### src/rtl/cook_timer_if.sv
`default_nettype none
// ---------------------------------------------------------------------------
// cook_timer_if : keypad / magnetron inputs and display outputs of cook_timer
// Revision      : 1.0
// ---------------------------------------------------------------------------
interface cook_timer_if;
    logic       clrn;
    logic       key_valid;
    logic [3:0] key_digit;
    logic       mag_on;
    logic [3:0] min_tens;
    logic [3:0] min_ones;
    logic [3:0] sec_tens;
    logic [3:0] sec_ones;
    logic       timer_done;
    logic       done_pulse;
    logic [1:0] state;

    modport master (
        output clrn, key_valid, key_digit, mag_on,
        input  min_tens, min_ones, sec_tens, sec_ones, timer_done, done_pulse, state
    );

    modport slave (
        input  clrn, key_valid, key_digit, mag_on,
        output min_tens, min_ones, sec_tens, sec_ones, timer_done, done_pulse, state
    );
endinterface
`default_nettype wire

### src/rtl/cook_timer.sv
`default_nettype none
// ---------------------------------------------------------------------------
// cook_timer : BCD mm:ss cook-time entry and once-per-second countdown
// Revision   : 1.0
// ---------------------------------------------------------------------------
module cook_timer #(
    parameter int CLK_HZ = 100,
    parameter int CNT_W  = 7
) (
    input  wire logic   clk,
    input  wire logic   rst,
    cook_timer_if.slave bus
);
    localparam logic [1:0] IDLE  = 2'd0;
    localparam logic [1:0] ARMED = 2'd1;
    localparam logic [1:0] RUN   = 2'd2;
    localparam logic [1:0] DONE  = 2'd3;
    localparam logic [CNT_W-1:0] PRESC_LAST = CNT_W'(CLK_HZ - 1);

    logic [1:0]       cur_state;
    logic [1:0]       nxt_state;
    logic [CNT_W-1:0] presc;
    logic [3:0]       min_tens_q, min_ones_q, sec_tens_q, sec_ones_q;
    logic [3:0]       dec_mt, dec_mo, dec_st, dec_so;
    logic             pulse_q;
    logic             running;
    logic             tick;
    logic             key_acc;
    logic             count_zero;
    logic             dec_zero;

    assign count_zero = (min_tens_q == 4'd0) && (min_ones_q == 4'd0) &&
                        (sec_tens_q == 4'd0) && (sec_ones_q == 4'd0);
    assign dec_zero   = (dec_mt == 4'd0) && (dec_mo == 4'd0) &&
                        (dec_st == 4'd0) && (dec_so == 4'd0);
    assign tick       = running && (presc == PRESC_LAST);
    // A tick outranks key entry, so a key landing on a tick cycle is dropped.
    assign key_acc    = bus.key_valid && (bus.key_digit <= 4'd9) && !bus.mag_on && !tick;

    // Borrow chain; seconds tens reloads 5 so an entered 6..9 normalises on borrow.
    always_comb begin
        dec_mt = min_tens_q;
        dec_mo = min_ones_q;
        dec_st = sec_tens_q;
        dec_so = sec_ones_q - 4'd1;
        if (sec_ones_q == 4'd0) begin
            dec_so = 4'd9;
            if (sec_tens_q == 4'd0) begin
                dec_st = 4'd5;
                if (min_ones_q == 4'd0) begin
                    dec_mo = 4'd9;
                    dec_mt = min_tens_q - 4'd1;
                end else begin
                    dec_mo = min_ones_q - 4'd1;
                end
            end else begin
                dec_st = sec_tens_q - 4'd1;
            end
        end
    end

    always_ff @(posedge clk) begin
        if (rst || !bus.clrn) begin
            cur_state <= IDLE;
        end else begin
            cur_state <= nxt_state;
        end
    end

    always_comb begin
        nxt_state = cur_state;
        case (cur_state)
            IDLE, DONE: begin
                if (key_acc) nxt_state = ARMED;
            end
            ARMED: begin
                if (bus.mag_on && !count_zero) nxt_state = RUN;
            end
            RUN: begin
                if (tick && dec_zero) nxt_state = DONE;
                else if (!bus.mag_on)  nxt_state = ARMED;
            end
            default: nxt_state = IDLE;
        endcase
    end

    always_comb begin
        running   = (cur_state == RUN);
        bus.state = cur_state;
    end

    always_ff @(posedge clk) begin
        if (rst || !bus.clrn) begin
            presc      <= '0;
            min_tens_q <= 4'd0;
            min_ones_q <= 4'd0;
            sec_tens_q <= 4'd0;
            sec_ones_q <= 4'd0;
            pulse_q    <= 1'b0;
        end else begin
            pulse_q <= tick && dec_zero;
            // Outside RUN the prescaler holds, so paused on-time is preserved.
            if (running) begin
                presc <= (presc == PRESC_LAST) ? '0 : presc + CNT_W'(1);
            end
            if (tick) begin
                min_tens_q <= dec_mt;
                min_ones_q <= dec_mo;
                sec_tens_q <= dec_st;
                sec_ones_q <= dec_so;
            end else if (key_acc) begin
                min_tens_q <= min_ones_q;
                min_ones_q <= sec_tens_q;
                sec_tens_q <= sec_ones_q;
                sec_ones_q <= bus.key_digit;
            end
        end
    end

    assign bus.min_tens   = min_tens_q;
    assign bus.min_ones   = min_ones_q;
    assign bus.sec_tens   = sec_tens_q;
    assign bus.sec_ones   = sec_ones_q;
    assign bus.timer_done = count_zero;
    assign bus.done_pulse = pulse_q;
endmodule
`default_nettype wire

### src/flat_wrapper.sv
// flat-port wrapper written by rule: the top's interface ports become plain ports
module cook_timer_flat 
#(
    parameter int CLK_HZ = 100,
    parameter int CNT_W  = 7
)
  (clk, rst, bus_clrn, bus_key_valid, bus_key_digit, bus_mag_on, bus_min_tens, bus_min_ones, bus_sec_tens, bus_sec_ones, bus_timer_done, bus_done_pulse, bus_state);
  cook_timer_if bus_i ();
  input  wire logic clk;
  input  wire logic rst;
  input wire logic [$bits(bus_i.clrn)-1:0] bus_clrn;
  input wire logic [$bits(bus_i.key_valid)-1:0] bus_key_valid;
  input wire logic [$bits(bus_i.key_digit)-1:0] bus_key_digit;
  input wire logic [$bits(bus_i.mag_on)-1:0] bus_mag_on;
  output wire logic [$bits(bus_i.min_tens)-1:0] bus_min_tens;
  output wire logic [$bits(bus_i.min_ones)-1:0] bus_min_ones;
  output wire logic [$bits(bus_i.sec_tens)-1:0] bus_sec_tens;
  output wire logic [$bits(bus_i.sec_ones)-1:0] bus_sec_ones;
  output wire logic [$bits(bus_i.timer_done)-1:0] bus_timer_done;
  output wire logic [$bits(bus_i.done_pulse)-1:0] bus_done_pulse;
  output wire logic [$bits(bus_i.state)-1:0] bus_state;
  assign bus_i.clrn = bus_clrn;
  assign bus_i.key_valid = bus_key_valid;
  assign bus_i.key_digit = bus_key_digit;
  assign bus_i.mag_on = bus_mag_on;
  assign bus_min_tens = bus_i.min_tens;
  assign bus_min_ones = bus_i.min_ones;
  assign bus_sec_tens = bus_i.sec_tens;
  assign bus_sec_ones = bus_i.sec_ones;
  assign bus_timer_done = bus_i.timer_done;
  assign bus_done_pulse = bus_i.done_pulse;
  assign bus_state = bus_i.state;
  cook_timer #(.CLK_HZ(CLK_HZ), .CNT_W(CNT_W)) u_core (.clk(clk), .rst(rst), .bus(bus_i));
endmodule
### config.mk
export PLATFORM = ihp-sg13g2
export DESIGN_NAME = cook_timer_flat
export DESIGN_NICKNAME = d
export VERILOG_FILES = /design/src/rtl/cook_timer_if.sv /design/src/rtl/cook_timer.sv /design/src/flat_wrapper.sv
export SDC_FILE = /design/constraint.sdc
export NUM_CORES = 1
export LEC_CHECK = 0
export BUFFER_PORTS_ARGS = -buffer_cell sg13g2_buf_1
export CAP_MARGIN = 20
export CELL_PAD_IN_SITES_DETAIL_PLACEMENT = 1
export CELL_PAD_IN_SITES_GLOBAL_PLACEMENT = 1
export CORE_MARGIN = 17
export CORE_UTILIZATION = 40
export DETAILED_ROUTE_END_ITERATION = 8
export GPL_TIMING_DRIVEN = 0
export PLACE_DENSITY = 0.75
export SLEW_MARGIN = 40
export SYNTH_ARGS = -nofsm -noshare
export SYNTH_HDL_FRONTEND = slang
export SYNTH_SLANG_ARGS = --single-unit
export TNS_END_PERCENT = 100
### constraint.sdc
create_clock -name clk -period 2.9 [get_ports clk]
set_clock_uncertainty 0.1 [all_clocks]
set_input_delay 0.29 -clock clk [delete_from_list [all_inputs] [get_ports clk]]
set_output_delay 0.29 -clock clk [all_outputs]
set_load 0.005 [all_outputs]
== Yosys cells after proc, flatten, opt, wreduce, memory -nomap -nowiden ==
Cells that the tools add are included.
Widths: inputs -> output; s select.

* Bits of input ports: 9
* Output and inout port bits: 20
* Logic and storage cells: 72
* Register bits: 26

* Equality and inequality tests: 7
* Add/sub/neg operators: 5
* Order comparisons: 1
* Mux-type cells: 23
* Reductions and logical operators: 29

{| class="wikitable"
|+ Operators by type and width
! kind !! number
|-
| $mux 4 || 17
|-
| $logic_not 4->1 || 8
|-
| $sub 4x1->4 const B || 4
|-
| $logic_and 1x1->1 || 12
|-
| $mux 2 || 4
|-
| $add 7x1->7 const B || 1
|-
| $eq 7x7->1 const B || 1
|-
| $mux 7 || 1
|-
| $pmux 2 s3 || 1
|-
| $eq 2x2->1 const B || 2
|-
| $le 4x4->1 const B || 1
|-
| $logic_not 1->1 || 4
|-
| $ne 2x1->1 const B || 2
|-
| $ne 3x3->1 const B || 1
|-
| $reduce_and 3->1 || 1
|-
| $eq 2x1->1 const B || 1
|-
| $logic_not 2->1 || 1
|-
| $reduce_bool 2->1 || 1
|-
| $reduce_or 2->1 || 1
|-
| $logic_or 1x1->1 || 1
|}

== Longest topological paths before layout ==
Gate-level depths: netlist (run 1).

* Word-level depth: 11
* Mapped depth: 7
* Gate-level depth less buffers: 5

== Worst setup path after synthesis (run 1) ==
No wires, ideal clock.

* Path kind: register to register
* From: register u_core.sec_ones_q[0], in the netlist u_core.bus.sec_ones[0]
* To: register u_core.min_tens_q[2], in the netlist u_core.bus.min_tens[2]
* Buffers on the path: 1
* Setup slack: 1.650 ns
* Clock period less this slack: 1.250 ns
* Setup time: 0.135 ns
* Stages on the path, launching flop included: 7
* Data arrival time: 1.015 ns
* Required time: 2.665 ns
* Cells stage by stage: dfrbpq_1 > nor4_2 > and4_2 > and3_1 > buf_8 > a221oi_1 > nor4_2

* Longest elaborated chain between the ends: 3

{| class="wikitable"
|+ RTL lines
! item !! RTL line !! text
|-
| from (decl) || cook_timer.sv:23 || <nowiki>logic [3:0] min_tens_q, min_ones_q, sec_tens_q, sec_ones_q;</nowiki>
|-
| from (signal assigned) || cook_timer.sv:110 || <nowiki>sec_ones_q <= dec_so;</nowiki>
|-
| from (signal assigned) || cook_timer.sv:115 || <nowiki>sec_ones_q <= bus.key_digit;</nowiki>
|-
| $logic_not 4->1 || cook_timer.sv:46 || <nowiki>if (sec_ones_q == 4'd0) begin</nowiki>
|-
| $mux 4 || cook_timer.sv:46 ||
|-
| $mux 4 || cook_timer.sv:106 || <nowiki>if (tick) begin</nowiki>
|-
| to (signal assigned) || cook_timer.sv:107 || <nowiki>min_tens_q <= dec_mt;</nowiki>
|-
| to (signal assigned) || cook_timer.sv:112 || <nowiki>min_tens_q <= min_ones_q;</nowiki>
|-
| to (decl) || cook_timer.sv:23 ||
|}

No other way between the ends.
A chain may end at the register's enable or synchronous reset.

== Worst setup path after layout (run 1) ==
* From: register u_core.presc[5]
* To: register u_core.min_ones_q[0], in the netlist u_core.bus.min_ones[0]

* Longest elaborated chain between the ends: 5
* Elaborated cells on any way between the ends: 6
* Those cells by class: eq/ne (1); mux (1); reduce/logical (4)

{| class="wikitable"
|+ RTL lines
! item !! RTL line !! text
|-
| from (decl) || cook_timer.sv:22 || <nowiki>logic [CNT_W-1:0] presc;</nowiki>
|-
| from (signal assigned) || cook_timer.sv:104 || <nowiki>presc <= (presc == PRESC_LAST) ? '0 : presc + CNT_W'(1);</nowiki>
|-
| $eq 7x7->1 * || cook_timer.sv:36 || <nowiki>assign tick = running && (presc == PRESC_LAST);</nowiki>
|-
| $logic_and 1x1->1 * || cook_timer.sv:36 ||
|-
| $logic_not 1->1 || cook_timer.sv:38 || <nowiki>assign key_acc = bus.key_valid && (bus.key_digit <= 4'd9) && !bus.mag_on && !tick;</nowiki>
|-
| $logic_and 1x1->1 || cook_timer.sv:38 ||
|-
| $reduce_bool 2->1 (no source line) || -- ||
|-
| to (signal assigned) || cook_timer.sv:108 || <nowiki>min_ones_q <= dec_mo;</nowiki>
|-
| to (signal assigned) || cook_timer.sv:113 || <nowiki>min_ones_q <= sec_tens_q;</nowiki>
|-
| to (decl) || cook_timer.sv:23 ||
|}

Every way passes the cells marked *; elsewhere a longest branch is shown, timed or not.

==> parameters.txt, run 1 <==
Parameter                              Value

Status
  Outcome ... finished, final reports clean

Logic synthesis
  Top cells by area, synth ... sg13g2_dfrbpq_1, sg13g2_a21oi_1, sg13g2_nor2_1
  Most frequent cell after synthesis ... sg13g2_dfrbpq_1
  Number of cells produced by synthesis ... 190
  Synthesized-area fraction occupied by xor and xnor cells ... 0.0294
  Multiplexer share of the synthesized area ... 0.0251
  Per-instance average area after synthesis ... 15.6 um2
  Synthesized cell area ... 0.00296 mm2
  Area share of the largest cell type after synthesis ... 0.430
  Fraction of the mapped netlist area in simple logic gates ... 0.327
  Library cells used by synthesis ... 36
  Largest family of logic cells by synthesized area ... simple AND/OR/NAND/NOR gates
  Yosys warning count ... 1
  Synthesized-area fraction occupied by ao, oa, aoi and oai cells ... 0.121
  Count of state elements after synthesis ... 26
  Part of the Yosys area used for sequential elements ... 0.430
  Commonest cells post-synth ... sg13g2_dfrbpq_1, sg13g2_a21oi_1, sg13g2_nor2_1
  Post-synthesis cell type with the largest combined area ... sg13g2_dfrbpq_1
  Most instantiated flip-flop cell in the synthesis netlist ... sg13g2_dfrbpq_1

Die
  Die ar. ... 0.0144 mm2
  TAP cells ... 0
  Die H ... 120 um
  Initial Util ... 0.416
  # rows ... 22
  Die Wd ... 120 um
  Top-Level Pins ... 29
  Area inside the core boundary ... 0.00711 mm2

Pwr
  Net switching component of the power ... 106 uW
  Total Power ... 673 uW
  Internal power summed over all cells ... 568 uW
  Largest vdd supply drop ... 2.46 mV
  Leakage ... 211 nW
  Proportion of power drawn by the clock network ... 0.213
  Sequential Power Share ... 0.725
  Ratio of total power to cell area ... 193 mW/mm2
  Gate power share ... 0.062
  Proportion of total power due to net switching ... 0.157

Timing
  Count of endpoints failing setup in the final report ... 0
  Slew Viols, Final ... 0
  Number of hold-slack violations in the final timing report ... 0
  Rel. slew slack ... 0.880
  Final worst path period share ... 0.590
  RSZ-0062 raised after global routing ... no
  Setup TNS ... 0 ns
  Post-route minimum period ... 1.71 ns
  Smallest hold slack ... 0.163 ns
  Fin worst setup slack ... 1.19 ns
  Worst slew pin tran ... 0.300 ns
  Max-fanout violation count ... 0
  Fmax ... 584 MHz

Clocking
  Post-CTS setup buffer count ... 0
  Post-CTS Hold Fix Bufs ... 0
  TritonCTS buffer count ... 5
  Total clock sinks ... 26
  Clock root buffer ... sg13g2_buf_4
  Clock network latency to the later pin of the worst-skew pair ... 0.20 ns
  Clock-pin slew on the worst setup and hold paths ... 0.05 ns
  TritonCTS clock tree ... built
  Maximum count of clock buffers along a single path ... 2
  Number of H-tree levels ... 2
  Total of cells resized after clock tree synthesis ... 0

Placement
  Gp weighted congestion ... 0.494
  Number of buffer cells added on primary ports ... 28
  Placement Setup Slack ... 1.22 ns
  Final HPWL DP ... 5170 um

Layout
  Number of nets in the finished design ... 268
  Antenna Cells ... 0
  Layout overhead on the synthesized area ... 18.0%
  Count of filler cells inserted in the layout ... 529
  Layout cell share with drive strength beyond 1 ... 0.0888

Critical path
  Worst path max stage delay ... 0.22 ns
  CP Cell Sequence ... nor2b_2 -> nand3_1 -> buf_4 -> buf_1 -> o21ai_1 -> buf_2 -> buf_1 -> nand3_1 -> a21oi_1
  Endpoint class of the critical path ... flop
  Worst path top cell family by delay ... buffers and inverters
  Critical path launch point type ... flop
  Class of the most critical setup path ... flop to flop
  Largest fanout on the critical path ... 8
  Required time reported for the critical path endpoint ... 2.86 ns
  Critical path data arrival time ... 1.67 ns
  Total buffers and inverters traversed by the critical path ... 4
  Cell type of the slowest stage on the worst timing path ... sg13g2_o21ai_1

Global routing
  Overall global routing resource usage ... 0.0659
  First-pass GRT wire length ... 10500 um
  Maximum number of pins on one net before global-route repair ... 9
  Antenna violations before repair ... 0
  Total global routing overflow ... 0
  Via count of the first global-routing pass ... 1613

Routing
  First drt pass iteration count ... 4
  Total detailed-routing wirelength ... 6520 um
  Metal3 WL ... 3010 um
  Via count ... 1585
  Mean routed wirelength per cell ... 25.2 um
  Count of nets left with antenna violations after detail routing ... 0
  Metal4 wirelength from detailed routing ... 89 um
  # DRC ... 0
  Detailed-routing wirelength on Metal2 ... 3410 um
  Mean number of vias per cell ... 6.12
  Iteration-0 DRC count of the detailed router ... 61

Run
  Number of maximum-capacitance constraint violations ... 0

Hold path
  Tightest Hold Check Type ... input port to flop
[cell families (layout without fill, tap and decap cells)]
| logic type | Yosys count | count (layout) |
|---|---|---|
| compound gates | 35 | 35 |
| xor+xnor | 6 | 6 |
| buf+inv | 19 | 63 |
| mux | 4 | 4 |
| other cells | 1 | 26 |
| flops | 26 | 26 |
| simple gates | 99 | 99 |
[through the flow]
step,util,instance area (um2),cells
4_1_cts,0.492,3490,259
2_1_floorplan,-,3140,215
6_report,0.492,3490,259
3_5_place_dp,0.480,3410,252
5_1_grt,0.492,3490,259
3_3_place_gp,0.471,3340,243
[state kept, by name, summed over array words and instances (netlist names)]
register               count
u_core.bus.done_pulse      1
u_core.bus.min_ones        4
u_core.bus.min_tens        4
u_core.bus.sec_ones        4
u_core.bus.sec_tens        4
u_core.bus.state           2
u_core.presc               7
[final timing paths]
path / start / end / slack, ns / cells past startpoint
worst max-delay path: u_core.presc[5] / u_core.bus.min_ones[0] / 1.19 / 9
worst min-delay path: bus_key_digit[0] / u_core.bus.sec_ones[0] / 0.16 / 3
worst max register to register: u_core.presc[5] / u_core.bus.min_ones[0] / 1.19 / 9
worst min register to register: u_core.presc[0] / u_core.presc[0] / 0.24 / 2
[area by class of cell]
| cell class | count | area (um2) | share of cell area |
|---|---|---|---|
| Timing Repair Buffer | 37 | 269 | 0.0769 |
| Sequential cell | 26 | 1270 | 0.365 |
| Multi-Input combinational cell | 144 | 1490 | 0.426 |
| Tie cell | 26 | 189 | 0.0540 |
| Clock buffer | 5 | 72.6 | 0.0208 |
| Clock inverter | 2 | 10.9 | 0.00312 |
| Inverter | 8 | 43.5 | 0.0125 |
| Buffer | 11 | 147 | 0.0421 |
[power by group through the flow]
stage	combinational (mW)	clock, mW	sequential [mW]
floorplan	0.0269	0	0.495
global placement	0.0395	0	0.495
detailed placement	0.0413	0	0.495
CTS	0.0415	0.150	0.488
global route	0.0473	0.166	0.487
finish	0.0418	0.143	0.488
[worst min-delay path, cell delays in order]
cell and delay, ns:
sg13g2_buf_1 0.05, sg13g2_nand3_1 0.04, sg13g2_a21oi_1 0.05
[layer usage]
layer | share of wire | vias up | global-route usage
Metal2 | 0.52 | 740 | 0.164
Metal4 | 0.014 | 0 | 0
Metal3 | 0.46 | 23 | 0.106
Metal5 | 0 | - | 0
Metal1 | - | 822 | -
[cell usage in the layout, fill, tap and decap left out, drive strengths merged, types with 7 or more instances in the layout]
cell type	instances
buf	52
dfrbpq	26
tiehi	26
a21oi	19
nor2	17
nand2	14
nor3	13
nand3	11
nor4	11
inv	10
and2	7
a22oi	7
(Power assumes the default switching activity.)
==> inputs of run 2 (changes only) <==
Settings changed: PLACE_DENSITY 0.75 to 0.77.
Clock period 2.9 ns to 1.4 ns, I/O delays scaled along.
==> parameters.txt, run 2 (synthesis gave the netlist of run 1 again) <==
Parameter                              Value

Status
  Outcome ... finished, final reports clean

Global routing
  Antenna violations before repair ... 0 (unchanged)
  Via count of the first global-routing pass ... 1689 (+4.7%)
  Maximum number of pins on one net before global-route repair ... 9 (unchanged)
  First-pass GRT wire length ... 11000 um (+4.9%)
  Total global routing overflow ... 0 (unchanged)
  Overall global routing resource usage ... 0.0696 (+0.00367)

Clocking
  Clock-pin slew on the worst setup and hold paths ... 0.06 ns (about the same)
  TritonCTS buffer count ... 5 (unchanged)
  Number of H-tree levels ... 2 (unchanged)
  TritonCTS clock tree ... built
  Post-CTS Hold Fix Bufs ... 0 (unchanged)
  Clock root buffer ... sg13g2_buf_4
  Total clock sinks ... 26 (unchanged)
  Clock network latency to the later pin of the worst-skew pair ... 0.21 ns (about the same)
  Maximum count of clock buffers along a single path ... 2 (unchanged)

Pwr
  Ratio of total power to cell area ... 378 mW/mm2 (+96%)
  Largest vdd supply drop ... 3.51 mV (+43%)
  Leakage ... 198 nW (-6.1%)
  Total Power ... 1.42 mW (+110%)

Layout
  Layout cell share with drive strength beyond 1 ... 0.190 (+0.101)
  Reg with most FFs ... u_core.presc
  Number of nets in the finished design ... 283 (+5.6%)
  Final core occ ... 0.529 (+0.0373)
  Post-Layout Inst Area ... 0.00376 mm2 (+7.6%)
  Layout overhead on the synthesized area ... 27.0%
  Antenna Cells ... 0 (unchanged)
  Count of filler cells inserted in the layout ... 515 (-2.6%)
  Most used cells in the layout excluding fill and tap cells ... sg13g2_buf_1, sg13g2_tiehi, sg13g2_dfrbpq_1
  Number of flip-flops in the largest register ... 7 (unchanged)
  Final instance count without filler cells ... 274 (+5.8%)
  Commonest non-fill, non-tap cell in the layout ... sg13g2_buf_1

Routing
  Detailed-routing wirelength on Metal2 ... 3790 um (+11%)
  Metal4 wirelength from detailed routing ... 167 um (+88%)
  # DRC ... 0 (unchanged)
  Mean routed wirelength per cell ... 25.8 um (+2.7%)
  Count of nets left with antenna violations after detail routing ... 0 (unchanged)
  Total detailed-routing wirelength ... 7080 um (+8.7%)
  Mean number of vias per cell ... 5.93 (-3.1%)
  Metal3 WL ... 3120 um (+3.6%)
  Via count ... 1625 (+2.5%)
  Iteration-0 DRC count of the detailed router ... 67 (+9.8%)
  First drt pass iteration count ... 4 (unchanged)

Die
  Top-Level Pins ... 29 (unchanged)
  Die ar. ... 0.0144 mm2 (unchanged)
  Initial Util ... 0.416 (unchanged)
  TAP cells ... 0 (unchanged)
  Die Wd ... 120 um (unchanged)
  Area inside the core boundary ... 0.00711 mm2 (unchanged)
  # rows ... 22 (unchanged)
  Die H ... 120 um (unchanged)

Placement
  Total instance count after detailed placement ... 252 (unchanged)
  Final HPWL DP ... 5280 um (+2.1%)
  Gp weighted congestion ... 0.506 (+2.5%)
  Placement-stage cell area ... 0.00341 mm2 (unchanged)
  Number of buffer cells added on primary ports ... 28 (unchanged)

Critical path
  Cell type of the slowest stage on the worst timing path ... sg13g2_dfrbpq_2
  Class of the most critical setup path ... flop to flop
  Worst path max stage delay ... 0.22 ns (about the same)
  Critical path data arrival time ... 1.33 ns (-0.34 ns)
  CP Cell Sequence ... nor2b_2 -> and2_2 -> buf_8 -> buf_2 -> nand2_2 -> buf_4 -> mux2_2 -> a21oi_1
  Required time reported for the critical path endpoint ... 1.39 ns (-1.47 ns)
  Endpoint class of the critical path ... flop
  Critical path launch point type ... flop
  Largest fanout on the critical path ... 8 (unchanged)

Timing
  Max-fanout violation count ... 0 (unchanged)
  Final worst path period share ... 0.958 (+0.368)
  Fmax ... 746 MHz (+28%)
  Number of hold-slack violations in the final timing report ... 0 (unchanged)
  Slew Viols, Final ... 0 (unchanged)
  Post-route minimum period ... 1.34 ns (-0.370 ns)
  Rel. slew slack ... 0.916 (+0.0354)
  Worst slew pin tran ... 0.211 ns (-0.0888 ns)
  Setup TNS ... 0 ns (unchanged)
  Count of endpoints failing setup in the final report ... 0 (unchanged)

Run
  Number of maximum-capacitance constraint violations ... 0 (unchanged)

Hold path
  Tightest Hold Check Type ... input port to flop
## run 2: cell count changes in the layout (fill, tap and decap cells not counted), moves of 3 or more
cell	delta
sg13g2_dfrbpq_1	-7
sg13g2_dfrbpq_2	+7
sg13g2_buf_1	+5
sg13g2_buf_4	+5
sg13g2_nor2_1	-4
sg13g2_nor2_2	+4
sg13g2_buf_2	+3
sg13g2_nor4_1	-3
sg13g2_nor4_2	+3
## run 2: path summary, 6_finish.rpt
check | startpoint | end | slack (ns) | depth (start not counted)
setup / recovery | u_core.bus.state[1] | u_core.bus.sec_ones[0] | 0.06 | 8
hold / removal | bus_key_digit[0] | u_core.bus.sec_ones[0] | 0.007 | 3
setup reg to reg | u_core.bus.state[1] | u_core.bus.sec_ones[0] | 0.06 | 8
hold reg to reg | u_core.bus.min_tens[1] | u_core.bus.min_tens[1] | 0.23 | 2
## run 2: through the flow
step / hold WS, ns / setup slack (ns)
finish: 0.00697 / 0.0589
floorplan: 0.154 / 0.150
global route: 0.0183 / -0.0328
detailed placement: 0.217 / -0.263
CTS: 0.00958 / 0.00715
global placement: 0.218 / -0.0582
## run 2: area by class of cell
class / count / area, um2 / area share
clock inverter: 2 / 10.9 / 0.00290
clock buffer: 5 / 72.6 / 0.0193
tie: 26 / 189 / 0.0502
timing repair buffer: 52 / 452 / 0.120
inverter: 8 / 43.5 / 0.0116
sequential: 26 / 1290 / 0.342
buffer: 11 / 147 / 0.0391
multi-input combinational: 144 / 1560 / 0.414
## run 2: worst max-delay path: cells and delay by family, from the launching register on
family                 cells  cell delay [ns]
AND/OR/NAND/NOR            3             0.41
buffers and inverters      3             0.30
flip-flops                 1             0.22
multiplexers               1             0.14
AO/OA/AOI/OAI              1             0.06
## run 2: metal layers
metal	GRT usage	up-vias	share of wire
Metal1	-	855	-
Metal2	0.179	742	0.54
Metal3	0.106	28	0.44
Metal4	0.00232	0	0.024
Metal5	0	-	0
## run 2: timing repair
action	CTS	global route
endpoints found under the setup margin	22	20
resized for setup	13	21
setup buffers	9	8
pin swaps	7	14
## run 2: power breakdown
part / total (mW) / switching [mW] / internal, mW
registers: 1.01 / 0.00458 / 1.01
clock network: 0.309 / 0.172 / 0.137
logic: 0.101 / 0.0600 / 0.0407
==> inputs of run 3 (changes only) <==
Settings changed: ABC_AREA set to 1, CORE_UTILIZATION 40 to 39, PLACE_DENSITY 0.77 to 0.78.
==> parameters.txt, run 3 <==
Parameter                              Value

Status
  Outcome ... finished, violations left
  Violations in the final reports ... setup timing

Timing
  Max-fanout violation count ... 0 (unchanged)
  Post-route minimum period ... 1.71 ns (+0.369 ns)
  Number of hold-slack violations in the final timing report ... 0 (unchanged)
  Slew Viols, Final ... 0 (unchanged)
  RSZ-0062 raised after global routing ... yes
  Rel. slew slack ... 0.890 (-0.0254)
  Setup TNS ... -2.22 ns (-2.22 ns)
  Count of endpoints failing setup in the final report ... 12 (+12)
  Worst slew pin tran ... 0.275 ns (+0.0638 ns)
  Fmax ... 585 MHz (-22%)
  Final worst path period share ... 1.22 (+0.264)
  Fin worst setup slack ... -0.310 ns (-0.369 ns)

Routing
  Count of nets left with antenna violations after detail routing ... 0 (unchanged)
  Mean routed wirelength per cell ... 26.4 um (+2.1%)
  Iteration-0 DRC count of the detailed router ... 161 (+140%)
  First drt pass iteration count ... 4 (unchanged)
  # DRC ... 0 (unchanged)
  Mean number of vias per cell ... 5.70 (-3.9%)
  Total detailed-routing wirelength ... 8460 um (+20%)
  Via count ... 1829 (+13%)

Critical path
  Worst path top cell family by delay ... simple AND/OR/NAND/NOR gates
  Class of the most critical setup path ... flop to flop
  Worst Reg-to-Reg Cells ... 11 (+3)
  Number of cells on the critical path ... 11 (+3)
  Critical path launch point type ... flop
  CP Cell Sequence ... nor2_2 -> nand3_1 -> nor3_2 -> nand3_1 -> nor3_2 -> nand3_1 -> buf_4 -> nand3_1 -> buf_1 -> nand4_1 -> nor2b_2
  Endpoint class of the critical path ... flop
  Cell type of the slowest stage on the worst timing path ... sg13g2_dfrbpq_2
  End of the worst register-to-register path ... u_core.bus.state[1]
  Required time reported for the critical path endpoint ... 1.39 ns (about the same)
  Internal reg-to-reg setup slack ... -0.31 ns (-0.37 ns)
  Critical path data arrival time ... 1.70 ns (+0.37 ns)
  Worst path max stage delay ... 0.20 ns (-0.02 ns)
  Largest fanout on the critical path ... 4 (-4)
  Total buffers and inverters traversed by the critical path ... 2 (-1)
  CP dominant cell by count ... sg13g2_nand3_1
  Startpoint of the lowest-slack register-to-register path ... u_core.bus.sec_ones[0]

Clocking
  TritonCTS clock tree ... built
  TritonCTS buffer count ... 5 (unchanged)
  Clock-pin slew on the worst setup and hold paths ... 0.06 ns (about the same)
  Number of H-tree levels ... 2 (unchanged)
  Total clock sinks ... 26 (unchanged)
  Clock network latency to the later pin of the worst-skew pair ... 0.20 ns (about the same)
  Post-CTS Hold Fix Bufs ... 0 (unchanged)
  Clock root buffer ... sg13g2_buf_4
  Maximum count of clock buffers along a single path ... 2 (unchanged)

Logic synthesis
  Count of state elements after synthesis ... 26 (unchanged)
  Yosys warning count ... 1 (unchanged)
  Library cells used by synthesis ... 25 (-31%)
  Number of cells produced by synthesis ... 216 (+14%)
  Most frequent cell after synthesis ... sg13g2_nand2_1
  Most instantiated flip-flop cell in the synthesis netlist ... sg13g2_dfrbpq_1
  Post-synthesis cell type with the largest combined area ... sg13g2_dfrbpq_1
  Top cells by area, synth ... sg13g2_dfrbpq_1, sg13g2_nand2_1, sg13g2_a21oi_1
  Synthesized cell area ... 0.00287 mm2 (-3.1%)
  Part of the Yosys area used for sequential elements ... 0.444 (+0.0136)
  Area share of the largest cell type after synthesis ... 0.444 (+0.0136)
  Per-instance average area after synthesis ... 13.3 um2 (-15%)
  Commonest cells post-synth ... sg13g2_nand2_1, sg13g2_inv_1, sg13g2_nor2_1

Layout
  Antenna Cells ... 0 (unchanged)
  Layout overhead on the synthesized area ... 40.7%
  Layout cell share with drive strength beyond 1 ... 0.209 (+0.0189)
  Number of flip-flops in the largest register ... 7 (unchanged)
  Reg with most FFs ... u_core.presc
  Commonest non-fill, non-tap cell in the layout ... sg13g2_buf_1
  Number of nets in the finished design ... 329 (+16%)
  Count of filler cells inserted in the layout ... 539 (+4.7%)
  Most used cells in the layout excluding fill and tap cells ... sg13g2_buf_1, sg13g2_tiehi, sg13g2_inv_1
  Final instance count without filler cells ... 321 (+17%)

Die
  # rows ... 22 (unchanged)
  TAP cells ... 0 (unchanged)
  Area inside the core boundary ... 0.00711 mm2 (unchanged)
  Initial Util ... 0.404 (-0.0128)
  Die H ... 120 um (-0.20%)
  Top-Level Pins ... 29 (unchanged)
  Die ar. ... 0.0143 mm2 (-0.41%)
  Die Wd ... 120 um (-0.20%)

Placement
  Number of buffer cells added on primary ports ... 28 (unchanged)
  Final HPWL DP ... 4860 um (-7.9%)
  Total instance count after detailed placement ... 275 (+9.1%)
  Gp weighted congestion ... 0.471 (-6.9%)

Pwr
  Leakage ... 174 nW (-12%)
  Largest vdd supply drop ... 5.36 mV (+53%)
  Ratio of total power to cell area ... 369 mW/mm2 (-2.4%)

Hold path
  Count of cells along the worst hold path ... 3 (unchanged)
  Hold Path Sink ... u_core.bus.sec_ones[0]
  Beginning of the worst hold path ... bus_key_digit[0]
  Tightest Hold Check Type ... input port to flop

Run
  Number of maximum-capacitance constraint violations ... 0 (unchanged)

Global routing
  Overall global routing resource usage ... 0.0688 (-0.000787)
  Maximum number of pins on one net before global-route repair ... 9 (unchanged)
  Total global routing overflow ... 0 (unchanged)
  Antenna violations before repair ... 0 (unchanged)
  Via count of the first global-routing pass ... 1742 (+3.1%)
  First-pass GRT wire length ... 10900 um (-0.73%)
==> run 3: metrics by stage <==
step / power [mW] / area [um2] / setup WS [ns] / utilization / hold WS (ns)
global route: 1.55 / 4040 / -0.448 / 0.568 / 0.0799
CTS: 1.47 / 3650 / -0.210 / 0.513 / 0.0660
floorplan: 1.10 / 3060 / -0.165 / - / 0.181
detailed placement: 1.13 / 3310 / -0.615 / 0.466 / 0.197
global placement: 1.12 / 3270 / -0.450 / 0.460 / 0.197
finish: 1.49 / 4040 / -0.310 / 0.568 / 0.0764
==> run 3: how the worst max path moves through the flow <==
| stage | start | end | slack (ns) |
|---|---|---|---|
| after global placement | u_core.bus.state[1] | u_core.bus.state[0] | -0.45 |
| after CTS | u_core.bus.sec_ones[1] | bus_timer_done | -0.21 |
| after global routing | u_core.bus.sec_ones[0] | u_core.bus.state[1] | -0.45 |
| final | u_core.bus.sec_ones[0] | u_core.bus.state[1] | -0.31 |
| after detailed placement | u_core.bus.state[1] | u_core.bus.sec_ones[2] | -0.61 |
| after floorplan | u_core.bus.sec_ones[0] | u_core.bus.state[1] | -0.16 |
==> run 3: area by class of cell <==
type	count	area [um2]	area share
multi-input cells	154	1510	0.373
flip-flops and latches	26	1280	0.318
repair buffers	72	671	0.166
tie cells	26	189	0.0468
inverters	29	176	0.0436
plain buffers	6	120	0.0297
clock buffers	6	79.8	0.0198
clock inverters	2	10.9	0.00270
==> run 3: where the power goes <==
part | switching (mW) | internal, mW
Clock | 0.183 | 0.145
Sequential | 0.00530 | 1.01
Combinational | 0.0921 | 0.0551
==> run 3: logic make-up (layout without fill, tap and decap cells) <==
family                    count (synthesis)  after routing  synth area share
buffers and inverters                    35            115            0.0708
and+or+nand+nor                         101            101             0.297
other                                     1             26           0.00253
AOI/OAI and AO/OA                        49             49             0.166
xor gates and xnor gates                  4              4            0.0202
DFF                                      26             26             0.444
==> run 3: what timing repair did <==
action | 4_1_cts | 5_1_grt
pin swaps | 11 | 18
endpoints found under the setup margin | 23 | 20
gates cloned | 0 | 0
hold endpoints to repair | 0 | 0
resized for setup | 26 | 33
setup buffers | 21 | 24
==> run 3: worst register-to-register path, stage delays in order, from the launching register on <==
cell,delay [ns]
sg13g2_dfrbpq_2,0.20
sg13g2_nor2_2,0.08
sg13g2_nand3_1,0.14
sg13g2_nor3_2,0.13
sg13g2_nand3_1,0.15
sg13g2_nor3_2,0.17
sg13g2_nand3_1,0.13
sg13g2_buf_4,0.12
sg13g2_nand3_1,0.05
sg13g2_buf_1,0.09
sg13g2_nand4_1,0.12
sg13g2_nor2b_2,0.11
==> run 3: per-layer routing <==
metal,GRT usage,wire length (um)
Metal5,0,0
Metal4,0.00531,461
Metal3,0.103,3420
Metal2,0.176,4580
